==> config.mk <==
export PLATFORM = ihp-sg13g2
export DESIGN_NAME = stage_queue
export DESIGN_NICKNAME = d
export VERILOG_FILES = /design/src/rtl/stage_queue_pkg.sv /design/src/rtl/stage_queue.sv
export SDC_FILE = /design/constraint.sdc
export NUM_CORES = 1
export LEC_CHECK = 0
export BUFFER_PORTS_ARGS = -buffer_cell sg13g2_buf_2
export CAP_MARGIN = 0
export CORE_AREA = 18 18 177 180
export DETAILED_ROUTE_END_ITERATION = 7
export DIE_AREA = 0 0 195 198
export PLACE_DENSITY = 0.65
export SLEW_MARGIN = 20
export SYNTH_ARGS = -nofsm -noshare
export SYNTH_HDL_FRONTEND = slang
export SYNTH_SLANG_ARGS = --single-unit
==> constraint.sdc <==
create_clock -name clk -period 1.4 [get_ports clk]
set_input_delay 0.07 -clock clk [delete_from_list [all_inputs] [get_ports clk]]
set_output_delay 0.07 -clock clk [all_outputs]
set_load 0.05 [all_outputs]
==> src/rtl/stage_queue_pkg.sv <==
// Shared parameters for the inter-stage elastic queue.
// XLEN sets the default payload width of the core datapath.
package stage_queue_pkg;

  localparam int XLEN = 32;

  // Width of an occupancy counter that must represent 0..depth inclusive.
  function automatic int occ_width(input int depth);
    return $clog2(depth + 1);
  endfunction

endpackage

==> src/rtl/stage_queue.sv <==
// Elastic buffer between two pipeline stages using stall-polarity handshakes.
// Registered-state status outputs, one-cycle flush, no fall-through or bypass.
module stage_queue
  import stage_queue_pkg::*;
#(
  parameter int WIDTH = XLEN,
  parameter int DEPTH = 4,
  parameter int AFULL = DEPTH - 1
) (
  input  logic                        clk,
  input  logic                        rst,
  input  logic                        flush,
  input  logic [WIDTH-1:0]            in_data,
  input  logic                        prev_stalled,
  output logic                        stall_prev,
  output logic [WIDTH-1:0]            out_data,
  input  logic                        next_stalled,
  output logic                        stall_next,
  output logic [occ_width(DEPTH)-1:0] count,
  output logic                        almost_full
);

  localparam int PW = $clog2(DEPTH);
  localparam int CW = occ_width(DEPTH);

  logic [WIDTH-1:0] mem_q [DEPTH];
  logic [PW-1:0]    wr_ptr_q, wr_ptr_d;
  logic [PW-1:0]    rd_ptr_q, rd_ptr_d;
  logic [CW-1:0]    count_q, count_d;
  logic             almost_full_q, almost_full_d;
  logic             push, pop;

  assign stall_prev  = (count_q == CW'(DEPTH));
  assign stall_next  = (count_q == '0);
  assign push        = !prev_stalled && !stall_prev;
  assign pop         = !next_stalled && !stall_next;
  assign out_data    = mem_q[rd_ptr_q];
  assign count       = count_q;
  assign almost_full = almost_full_q;

  always_comb begin
    wr_ptr_d = wr_ptr_q;
    rd_ptr_d = rd_ptr_q;
    count_d  = count_q;
    if (flush) begin
      wr_ptr_d = '0;
      rd_ptr_d = '0;
      count_d  = '0;
    end else begin
      if (push) wr_ptr_d = wr_ptr_q + PW'(1);
      if (pop)  rd_ptr_d = rd_ptr_q + PW'(1);
      case ({push, pop})
        2'b10:   count_d = count_q + CW'(1);
        2'b01:   count_d = count_q - CW'(1);
        default: count_d = count_q;
      endcase
    end
    almost_full_d = (count_d >= CW'(AFULL));
  end

  always_ff @(posedge clk or negedge rst) begin
    if (!rst) begin
      wr_ptr_q      <= '0;
      rd_ptr_q      <= '0;
      count_q       <= '0;
      almost_full_q <= 1'b0;
    end else begin
      wr_ptr_q      <= wr_ptr_d;
      rd_ptr_q      <= rd_ptr_d;
      count_q       <= count_d;
      almost_full_q <= almost_full_d;
    end
  end

  // Storage is deliberately unreset so it maps onto LUTRAM with async read.
  always_ff @(posedge clk) begin
    if (push && !flush) mem_q[wr_ptr_q] <= in_data;
  end

  a_no_push_full: assert property (@(posedge clk) disable iff (!rst) push |-> !stall_prev);
  a_no_pop_empty: assert property (@(posedge clk) disable iff (!rst) pop |-> !stall_next);
  a_count_range:  assert property (@(posedge clk) disable iff (!rst) count_q <= CW'(DEPTH));

endmodule

* Word-level counts from Yosys, hierarchy flattened
Memory sizes are Yosys's and may differ from the RTL's.
Cells that the tools add are included.
** Operators by class
- Add/subtract/negate cells :: 4
- Order comparisons :: 1
- Equality and inequality tests :: 3
- Multiplexer cells :: 8
- Reduce and logical (&&, ||, !) cells :: 11
** Operators by type and width (number)
- two-way mux 2 bit :: 4
- case mux 3 bit (2 select lines) :: 1
- logical NOT 1 bit :: 5
- adder 2 x 1 -> 2 bit (second input constant) :: 2
- nonzero test 2 bit :: 2
- adder 3 x 1 -> 3 bit (second input constant) :: 1
- == test 3 bit (second input constant) :: 1
- >= comparator 3 x 2 -> 1 bit (second input constant) :: 1
- logical AND 1 bit :: 3
- logical NOT 3 bit :: 1
- two-way mux 3 bit :: 1
- subtractor 3 x 1 -> 3 bit (second input constant) :: 1
- == test 2 x 1 -> 1 bit (second input constant) :: 1
- == test 2 bit (second input constant) :: 1
- two-way mux 1 bit :: 2
** Word-level totals
- Bits in registers :: 8
- RAM bits :: 128
- Bits of input ports :: 37
- Output and inout port bits :: 38
- Logic and storage cells :: 32
- Memories kept :: 1
** Memory list
- mem_q :: depth 4, bits a word 32, read ports 1, clocked after Yosys merged registers in 0, wr ports 1, line stage_queue.sv:26 : logic [WIDTH-1:0] mem_q [DEPTH];

* Depth between registers and ports, before layout
Gate-level depths: netlist of the first run.
- Depth in word-level cells :: 7
- Gate-level depth with buffers :: 7
- Depth with buffers taken out :: 4

* Worst setup path before layout of the first run
OpenSTA, ideal clock, no wires.
- Path type :: flip-flop to flip-flop
- Start point :: register count_q[1], in the netlist count[1]
- End point :: register rd_ptr_q[1]
- Arrival :: 1.279 ns
- Required time :: 1.279 ns
- Setup slack :: 0.000 ns
- Cell stages (with the launch flop) :: 6
- Period minus slack after synthesis :: 1.400 ns
- Cells stage by stage :: dfrbpq_1 buf_8 nor3_1 nor3_1 xnor2_1 nor2_1
** Between the ends
- Longest elaborated chain between the ends :: 4
** RTL lines
- from (decl) :: line stage_queue.sv:29 : logic [CW-1:0] count_q, count_d;
- from (signal assigned) :: line stage_queue.sv:70 : count_q <= count_d;
- logical NOT 3 bit :: line stage_queue.sv:34 : assign stall_next = (count_q == '0);
- net stall_next :: line stage_queue.sv:18 : output logic stall_next,
- logical NOT 1 bit :: line stage_queue.sv:36 : assign pop = !next_stalled && !stall_next;
- logical AND 1 bit :: line stage_queue.sv:36
- nonzero test 2 bit (no source line)
- to (signal assigned) :: line stage_queue.sv:69 : rd_ptr_q <= rd_ptr_d;
- to (decl) :: line stage_queue.sv:28 : logic [PW-1:0] rd_ptr_q, rd_ptr_d;
The timed path passes the listed nets, and every way through them passes these cells.
A chain may end at the register's enable or synchronous reset.

* Final worst setup path of the first run
- Start point :: register rd_ptr_q[0]
- End point :: output port out_data[30]
** Between the ends
- Longest elaborated chain between the ends :: 1
** RTL lines
- memory read (4 x 32 bit)
- to (decl) :: line stage_queue.sv:16 : output logic [WIDTH-1:0] out_data,
No other way between the ends.

==> flow_summary.toml, run 1 <==
[status]
outcome = "finished, violations left"
violations = "fanout limit"

[timing]
setup_tns_ps = 0
rsz0062_at_grt = "false"
slew_viol_final = 0
finalSetupViolations = 0
hold_violations = 0
fin_crit_sh_pct = 94.4
skew_ps = 4.70
worstMarginPinSlew_ps = 241
drv_fanout = 1
slew_headroom_pct = 90.4
timing.hold.ws_ps = 260
fmax_mhz = 756
min_period_ps = 1320

[layout]
n_fill_cell = 1214
final_cell_mix = "dfrbpq_1, mux2_1, tiehi"
final_layout_size_suffix_gt1_share_pct = 22.0
final_cell_area_mm2 = 0.0148
seqCellArea_mm2 = 0.00666
syn2layout_area_growth_pct = 32.0
nets = 704
antenna_cells = 0
multiInputGateArea_mm2 = 0.00398
final_common_cell = "dfrbpq_1"

[die]
chipHeight_um = 198
start_util_pct = 44.5
io-pin-count = 75
dieArea_mm2 = 0.0386
die-width_um = 195
core-area_mm2 = 0.0251
tap_cells = 0
fp-row-count = 42

[synthesis]
seq_area_frac_synth_pct = 59.5
yosys_warnings = 1
ys_ff_latch = 136
synth_cell_types = 27
synth_cells = 377
synth_area_mm2 = 0.0112
syn_area_per_cell_um2 = 29.7

[setup_path]
startpoint_type = "register"
critPathMaxStageDelay_ps = 240
critPathArrivalTime_ps = 1250
critical_path.top_delay_family = "buffers and inverters"
end_kind = "output port"
path_class = "register to output port"
critPathRequiredTime_ps = 1330
cp_max_fo = 7
r2r.worst_path.cells = 5
cp_num_cells = 4
path_cells = "buf_8, buf_4, mux4_1, buf_2"
cp_num_buf_inv = 3
crit_path_top_delay_cell = "mux4_1"

[clock_network]
clock_latency_ps = 370
cts_tree = "built"
cts-buffers-inserted = 49
clkTransAtPathRegs_ps = 30
htree_num_levels = 5
cts.sinks = 136
clockBufferDepth = 3
cts_root_buf = "buf_8"

[pwr]
powerDensity_mw_per_mm2 = 921
irDropWorstVdd_mv = 6.96
p_leak_nw = 779

[route]
dr_wl_metal3_um = 8260
drc_errors = 0
vias = 3686
dr.pass1.iters = 4
wire_per_inst_um = 27.6
wl_metal2_um = 10300
routed-wl-metal4_um = 30
drtIter0Drc = 91
final_antenna_net_count = 0
wl_um = 18600
via_per_inst = 5.48

[grt]
grt_pass1_vias = 4242
grt_max_degree = 17
grt_pass1_wl_um = 29200
track_usage_pct = 6.66
grt_antenna_before_repair = 0
overflow = 0

[placement]
place_congestion = 0.498
hpwl_um = 13200
postPlaceCellArea_mm2 = 0.0126
port_buffers = 74

[run]
max_cap_viol_count = 0

[min_path]
hp-class = "input port to register"
hold_depth = 3
==> worst reg2reg max path, stage delays in order, from the launching register on <==
cell,delay (ps)
dfrbpq_1,250
nor2_2,70
a21oi_2,140
and3_1,280
buf_2,220
mux2_1,200
==> synthesized netlist by cell type <==
master / n / share of area, %
nand4_1: 2 / 0.19
nor3_1: 4 / 0.32
nand2_1: 2 / 0.13
a221oi_1: 1 / 0.13
mux4_1: 32 / 11
and3_1: 1 / 0.11
buf_8: 8 / 1.7
xnor2_1: 3 / 0.39
buf_16: 3 / 1.2
a21o_1: 1 / 0.11
mux2_1: 128 / 21
dfrbpq_1: 136 / 60
tiehi: 1 / 0.065
nor2_2: 1 / 0.097
buf_1: 6 / 0.39
buf_2: 6 / 0.49
o21ai_1: 4 / 0.32
a21oi_1: 4 / 0.32
nand3_1: 1 / 0.081
nand2b_1: 1 / 0.081
a22oi_1: 1 / 0.097
nor2b_1: 2 / 0.16
a21oi_2: 1 / 0.13
nor2_1: 11 / 0.71
buf_4: 7 / 0.91
inv_1: 4 / 0.19
and2_1: 6 / 0.49
==> state kept, by name (all words and copies together) (netlist names) <==
name         count
almost_full      1
count            3
mem_q          128
rd_ptr_q         2
wr_ptr_q         2
==> report_power, final <==
part           internal (W)  total (W)  switching (W)
registers           0.00661    0.00694       0.000338
clock network       0.00340    0.00481        0.00141
logic              0.000976    0.00185       0.000874
total                0.0110     0.0136        0.00262
==> metrics by stage <==
step	total power (W)	worst slack, ps	util [%]	cells
2_1_floorplan	0.00828	0.0591	-	504
3_3_place_gp	0.00871	173	50.1	580
3_5_place_dp	0.00878	128	50.1	580
4_1_cts	0.0137	26.5	58.7	673
5_1_grt	0.0141	0.314	58.7	673
6_report	0.0136	77.9	58.7	673
==> path summary, 6_finish.rpt <==
kind	startpoint	to	slack [ps]
min reg2reg	mem_q[3][26]	mem_q[3][26]	310
min in group asynchronous	rst	count[2]	320
max in group asynchronous	rst	rd_ptr_q[1]	1050
max	rd_ptr_q[0]	out_data[30]	80
max reg2reg	count[0]	mem_q[0][16]	130
min	flush	wr_ptr_q[0]	260
==> metal layers <==
metal,share of wire [%],global-route usage [%],vias up
Metal1,-,-,1991
Metal2,55,16.6,1687
Metal3,44,10.8,8
Metal4,0.16,0,0
Metal5,0,0,-
==> layout make-up <==
cell class,count,area share [%]
sequential,136,45.1
multi-input combinational,206,26.9
timing repair buffer,142,11.1
clock buffer,49,10.2
tie,128,6.29
clock inverter,8,0.295
inverter,4,0.147
==> cell families after synthesis <==
logic type             Yosys count  synth area share (%)
flip-flops                     136                  59.5
AO/OA/AOI/OAI                   12                  1.12
other                            1                0.0648
buffers and inverters           34                  4.88
XOR/XNOR                         3                 0.389
AND/OR/NAND/NOR                 31                  2.38
multiplexers                   160                  31.6
==> repair_timing <==
action / in CTS / in global routing
setup buffers: 0 / 0
hold endpoints to repair: 143 / 0
gates resized for setup: 4 / 4
hold buffers: 36 / 0
endpoints found under the setup margin: 13 / 5
Power figures use the tool's default switching activity.
==> run 2, diff against run 1 <==
--- a/config.mk
+++ b/config.mk
@@ -10,7 +10,7 @@
 export CORE_AREA = 18 18 177 180
 export DETAILED_ROUTE_END_ITERATION = 7
 export DIE_AREA = 0 0 195 198
-export PLACE_DENSITY = 0.65
+export PLACE_DENSITY = 0.68
 export SLEW_MARGIN = 20
 export SYNTH_ARGS = -nofsm -noshare
 export SYNTH_HDL_FRONTEND = slang
==> constraint.sdc (replaced) <==
create_clock -name clk -period 1.1 [get_ports clk]
set_input_delay 0.055 -clock clk [delete_from_list [all_inputs] [get_ports clk]]
set_output_delay 0.055 -clock clk [all_outputs]
set_load 0.05 [all_outputs]
==> run 2 against run 1 <==
Net effect: non-clock buffer count is 24 higher; largest power group unchanged; clock-buffer cell count grew 1; highest routed layer unchanged; combinational power up 44%; clock skew increased by 3.7 ps; critical endpoint is now out_data[13]; the run ends with fanout limit, setup timing unresolved; worst hold slack got worse by 17 ps.
==> flow_summary.toml, run 2 (synthesis results as in run 1) <==
[status]
outcome = "finished, violations left"
violations = "fanout limit, setup timing"

[setup_path]
end_kind = "output port"
r2r_slack_ps = 80
r2r.worst_path.cells = 6
critPathRequiredTime_ps = 1040
reg2reg_to = "mem_q[3][28]"
cp_max_fo = 7
critPathArrivalTime_ps = 1150
path_class = "register to output port"
startpoint_type = "register"
reg2reg_from = "count[1]"

[clock_network]
cts.sinks = 136
cts_root_buf = "buf_8"
cts-buffers-inserted = 49
clock_latency_ps = 370
htree_num_levels = 5
clockBufferDepth = 3
clkTransAtPathRegs_ps = 20
cts_tree = "built"

[route]
drtIter0Drc = 139
wire_per_inst_um = 27.5
final_antenna_net_count = 0
via_per_inst = 5.42
wl_um = 19200
vias = 3781
drc_errors = 0
dr.pass1.iters = 4

[pwr]
powerDensity_mw_per_mm2 = 1120
p_leak_nw = 741
irDropWorstVdd_mv = 14.1

[die]
start_util_pct = 44.5
io-pin-count = 75
fp-row-count = 42
dieArea_mm2 = 0.0386
core-area_mm2 = 0.0251
die-width_um = 195
tap_cells = 0
chipHeight_um = 198

[timing]
fmax_mhz = 829
slew_viol_final = 0
drv_fanout = 1
slew_headroom_pct = 92.1
rsz0062_at_grt = "true"
setup_tns_ps = -2540
skew_ps = 8.39
finalSetupViolations = 32
worstMarginPinSlew_ps = 197
min_period_ps = 1210
timing.hold.ws_ps = 244
hold_violations = 0
setup_ws_ps = -106
fin_crit_sh_pct = 110

[layout]
final_common_cell = "dfrbpq_1"
nets = 728
top_register = "mem_q"
antenna_cells = 0
final_cell_mix = "dfrbpq_1, mux2_1, tiehi"
syn2layout_area_growth_pct = 41.2
final_layout_size_suffix_gt1_share_pct = 25.1
final_util_pct = 62.9
stdcell_count = 698
largest_register_ffs = 128

[min_path]
min_to = "rd_ptr_q[1]"
hold_start = "flush"
hold_depth = 3
hp-class = "input port to register"

[placement]
place_congestion = 0.491
place_ws_ps = -16.9
hpwl_um = 13800
dp.cells = 589
port_buffers = 74

[grt]
grt_pass1_vias = 4339
track_usage_pct = 6.90
grt_antenna_before_repair = 0
grt_pass1_wl_um = 30200
overflow = 0
grt_max_degree = 17

[run]
max_cap_viol_count = 0
## run 2: routing by layer
layer | share of wire [%] | GRT usage [%] | wire [µm]
Metal3 | 42 | 10.6 | 8100
Metal4 | 0.57 | 0 | 110
Metal5 | 0 | 0 | 0
Metal2 | 57 | 17.9 | 11000
## run 2: stage by stage
step                      total power, W  area [µm²]
final                             0.0176       15800
after global routing              0.0183       15800
after CTS                         0.0177       15500
after detailed placement          0.0112       13000
after global placement            0.0111       13000
after floorplan                   0.0105       12100
## run 2: cell type report
| type | instances | area (µm²) |
|---|---|---|
| clock buffer | 50 | 1510 |
| clock inverter | 8 | 43.5 |
| fill | 1141 | 9340 |
| inverter | 4 | 21.8 |
| multi-input combinational | 206 | 3980 |
| sequential | 136 | 6670 |
| tie | 128 | 929 |
| timing repair buffer | 166 | 2650 |
## run 2: timing repair
item | CTS | global route
setup buffers | 6 | 9
hold endpoints to repair | 144 | 0
endpoints found under the setup margin | 86 | 128
resized for setup | 53 | 17
hold buffers | 36 | 0
pin swaps | 3 | 6
## run 2: how the worst max path moves through the flow
| stage | to | cells past startpoint | from |
|---|---|---|---|
| floorplan | mem_q[0][10] | 7 | count[1] |
| global placement | mem_q[3][11] | 6 | count[1] |
| detailed placement | mem_q[3][9] | 6 | count[1] |
| CTS | out_data[27] | 4 | rd_ptr_q[0] |
| global route | out_data[13] | 4 | rd_ptr_q[0] |
| finish | out_data[13] | 4 | rd_ptr_q[0] |
## run 2: power by group
| part | total, W | switching [W] | internal [W] |
|---|---|---|---|
| combinational | 0.00267 | 0.00115 | 0.00152 |
| sequential | 0.00885 | 0.000440 | 0.00841 |
| clock | 0.00612 | 0.00178 | 0.00434 |
| total | 0.0176 | 0.00337 | 0.0143 |
## run 2: worst max-delay path, cell delays in order (launching register included)
cell      delay (ps)
dfrbpq_2         220
buf_16           100
buf_1             90
mux4_1           250
buf_4            120
==> run 3, diff against run 2 <==
--- a/config.mk
+++ b/config.mk
@@ -5,12 +5,11 @@
 export SDC_FILE = /design/constraint.sdc
 export NUM_CORES = 1
 export LEC_CHECK = 0
-export BUFFER_PORTS_ARGS = -buffer_cell sg13g2_buf_2
 export CAP_MARGIN = 0
-export CORE_AREA = 18 18 177 180
+export CORE_AREA = 18 18 187 190
 export DETAILED_ROUTE_END_ITERATION = 7
-export DIE_AREA = 0 0 195 198
-export PLACE_DENSITY = 0.68
+export DIE_AREA = 0 0 205 208
+export DONT_BUFFER_PORTS = 1
 export SLEW_MARGIN = 20
 export SYNTH_ARGS = -nofsm -noshare
 export SYNTH_HDL_FRONTEND = slang
==> run 3 against run 2 <==
Net effect: the flow still finishes with violations (fanout limit, setup timing); final cell count fell by 4.7%; highest routed layer unchanged; clock power about the same; die area increased by 10%; via count fell by 3.0%; routed wire length up 1.9%; total power increased by 1.6%; clock-buffer cell count shrank 1; global-route usage is 0.58 points lower; worst hold slack worse by 130 ps; utilization is 7.8 points lower.
==> flow_summary.toml, run 3 (synthesis results as in run 1) <==
[status]
outcome = "finished, violations left"
violations = "fanout limit, setup timing"

[timing]
timing.hold.ws_ps = 111
setup_ws_ps = -87.6
fmax_mhz = 842
worstMarginPinSlew_ps = 242
slew_viol_final = 0
min_period_ps = 1190
drv_fanout = 1
finalSetupViolations = 32
rsz0062_at_grt = "true"
setup_tns_ps = -1950
slew_headroom_pct = 90.3
skew_ps = 9.61
hold_violations = 0
fin_crit_sh_pct = 108

[setup_path]
cp_max_fo = 8
end_kind = "output port"
crit_top_cell = "buf_16"
critPathMaxStageDelay_ps = 260
critPathRequiredTime_ps = 1040
path_class = "register to output port"
critPathArrivalTime_ps = 1130
path_cells = "buf_16, buf_16, mux4_1, buf_8"
crit_path_top_delay_cell = "mux4_1"
startpoint_type = "register"

[grt]
track_usage_pct = 6.33
overflow = 0
grt_pass1_vias = 4131
grt_antenna_before_repair = 0
grt_max_degree = 17
grt_pass1_wl_um = 29800

[min_path]
hp-class = "input port to register"

[layout]
final_cell_mix = "dfrbpq_1, mux2_1, tiehi"
final_layout_size_suffix_gt1_share_pct = 20.9
syn2layout_area_growth_pct = 41.0
final_common_cell = "dfrbpq_1"
antenna_cells = 0
largest_register_ffs = 128
top_register = "mem_q"
nets = 696

[clock_network]
clockBufferDepth = 3
cts.sinks = 136
cts_tree = "built"
cts-buffers-inserted = 49
htree_num_levels = 5
clock_latency_ps = 370
clkTransAtPathRegs_ps = 20
cts_root_buf = "buf_8"

[die]
io-pin-count = 75
fp-row-count = 45
start_util_pct = 39.1
chipHeight_um = 208
dieArea_mm2 = 0.0426
core-area_mm2 = 0.0287
die-width_um = 205
tap_cells = 0

[placement]
hpwl_um = 13900
place_congestion = 0.479
port_buffers = 0

[run]
max_cap_viol_count = 0

[route]
drc_errors = 0
via_per_inst = 5.52
final_antenna_net_count = 0
wl_um = 19600
drtIter0Drc = 176
dr.pass1.iters = 4
wire_per_inst_um = 29.4
vias = 3669

[pwr]
p_leak_nw = 971
irDropWorstVdd_mv = 11.8
powerDensity_mw_per_mm2 = 1140
## run 3: cell count changes in the layout (fill, tap and decap cells not counted)
cell / delta
and3_1: -1
and3_2: +1
buf_1: +4
buf_2: -41
buf_4: -25
buf_8: +29
## run 3: worst paths after layout
path | from | to | slack (ps) | depth (start not counted)
worst min register to register | mem_q[1][20] | mem_q[1][20] | 310 | 1
min in group asynchronous | rst | count[0] | 370 | 1
worst min-delay path | flush | mem_q[2][30] | 110 | 5
worst max register to register | count[0] | mem_q[1][5] | 30 | 7
max in group asynchronous | rst | wr_ptr_q[0] | 710 | 1
worst max-delay path | rd_ptr_q[0] | out_data[0] | -90 | 4
## run 3: repair_timing
item / in CTS / in global routing
setup buffers: 8 / 16
endpoints found under the hold margin: 144 / 0
setup endpoints to repair: 41 / 98
pin swaps: 2 / 7
gates resized for setup: 19 / 35
hold buffers: 36 / 0
## run 3: critical path: cells and delay by family, from the launching register on
family                 cells  cell delay, ps
buffers and inverters      3             290
DFF                        1             220
muxes                      1             260
## run 3: per-stage QoR
step / util (%) / total power [W] / setup WS (ps) / cell area (µm²) / cells
floorplan: - / 0.0105 / 4.32 / 12100 / 504
global placement: 45.1 / 0.0115 / 18.5 / 12900 / 548
detailed placement: 45.1 / 0.0116 / 3.65 / 12900 / 548
CTS: 53.5 / 0.0180 / -121 / 15300 / 649
global route: 55.1 / 0.0185 / -151 / 15800 / 665
finish: 55.1 / 0.0179 / -87.6 / 15800 / 665
## run 3: layout make-up
cell class                 instances  area, µm²
fill                            1394      12900
sequential                       136       6670
multi-input combinational        206       3980
timing repair buffer             134       2630
clock buffer                      49       1500
tie                              128        929
clock inverter                     8       43.5
inverter                           4       21.8
## run 3: layer usage
metal   track usage, %  up-vias  wire length [µm]
Metal5               0        -                 0
Metal4               0        0               234
Metal3            9.21       33              7810
Metal2            17.1     1653             11500
Metal1               -     1983                 -
## run 3: report_power, final
group | internal (W) | switching, W
logic | 0.00174 | 0.00119
registers | 0.00841 | 0.000444
clock network | 0.00433 | 0.00180
total | 0.0145 | 0.00344
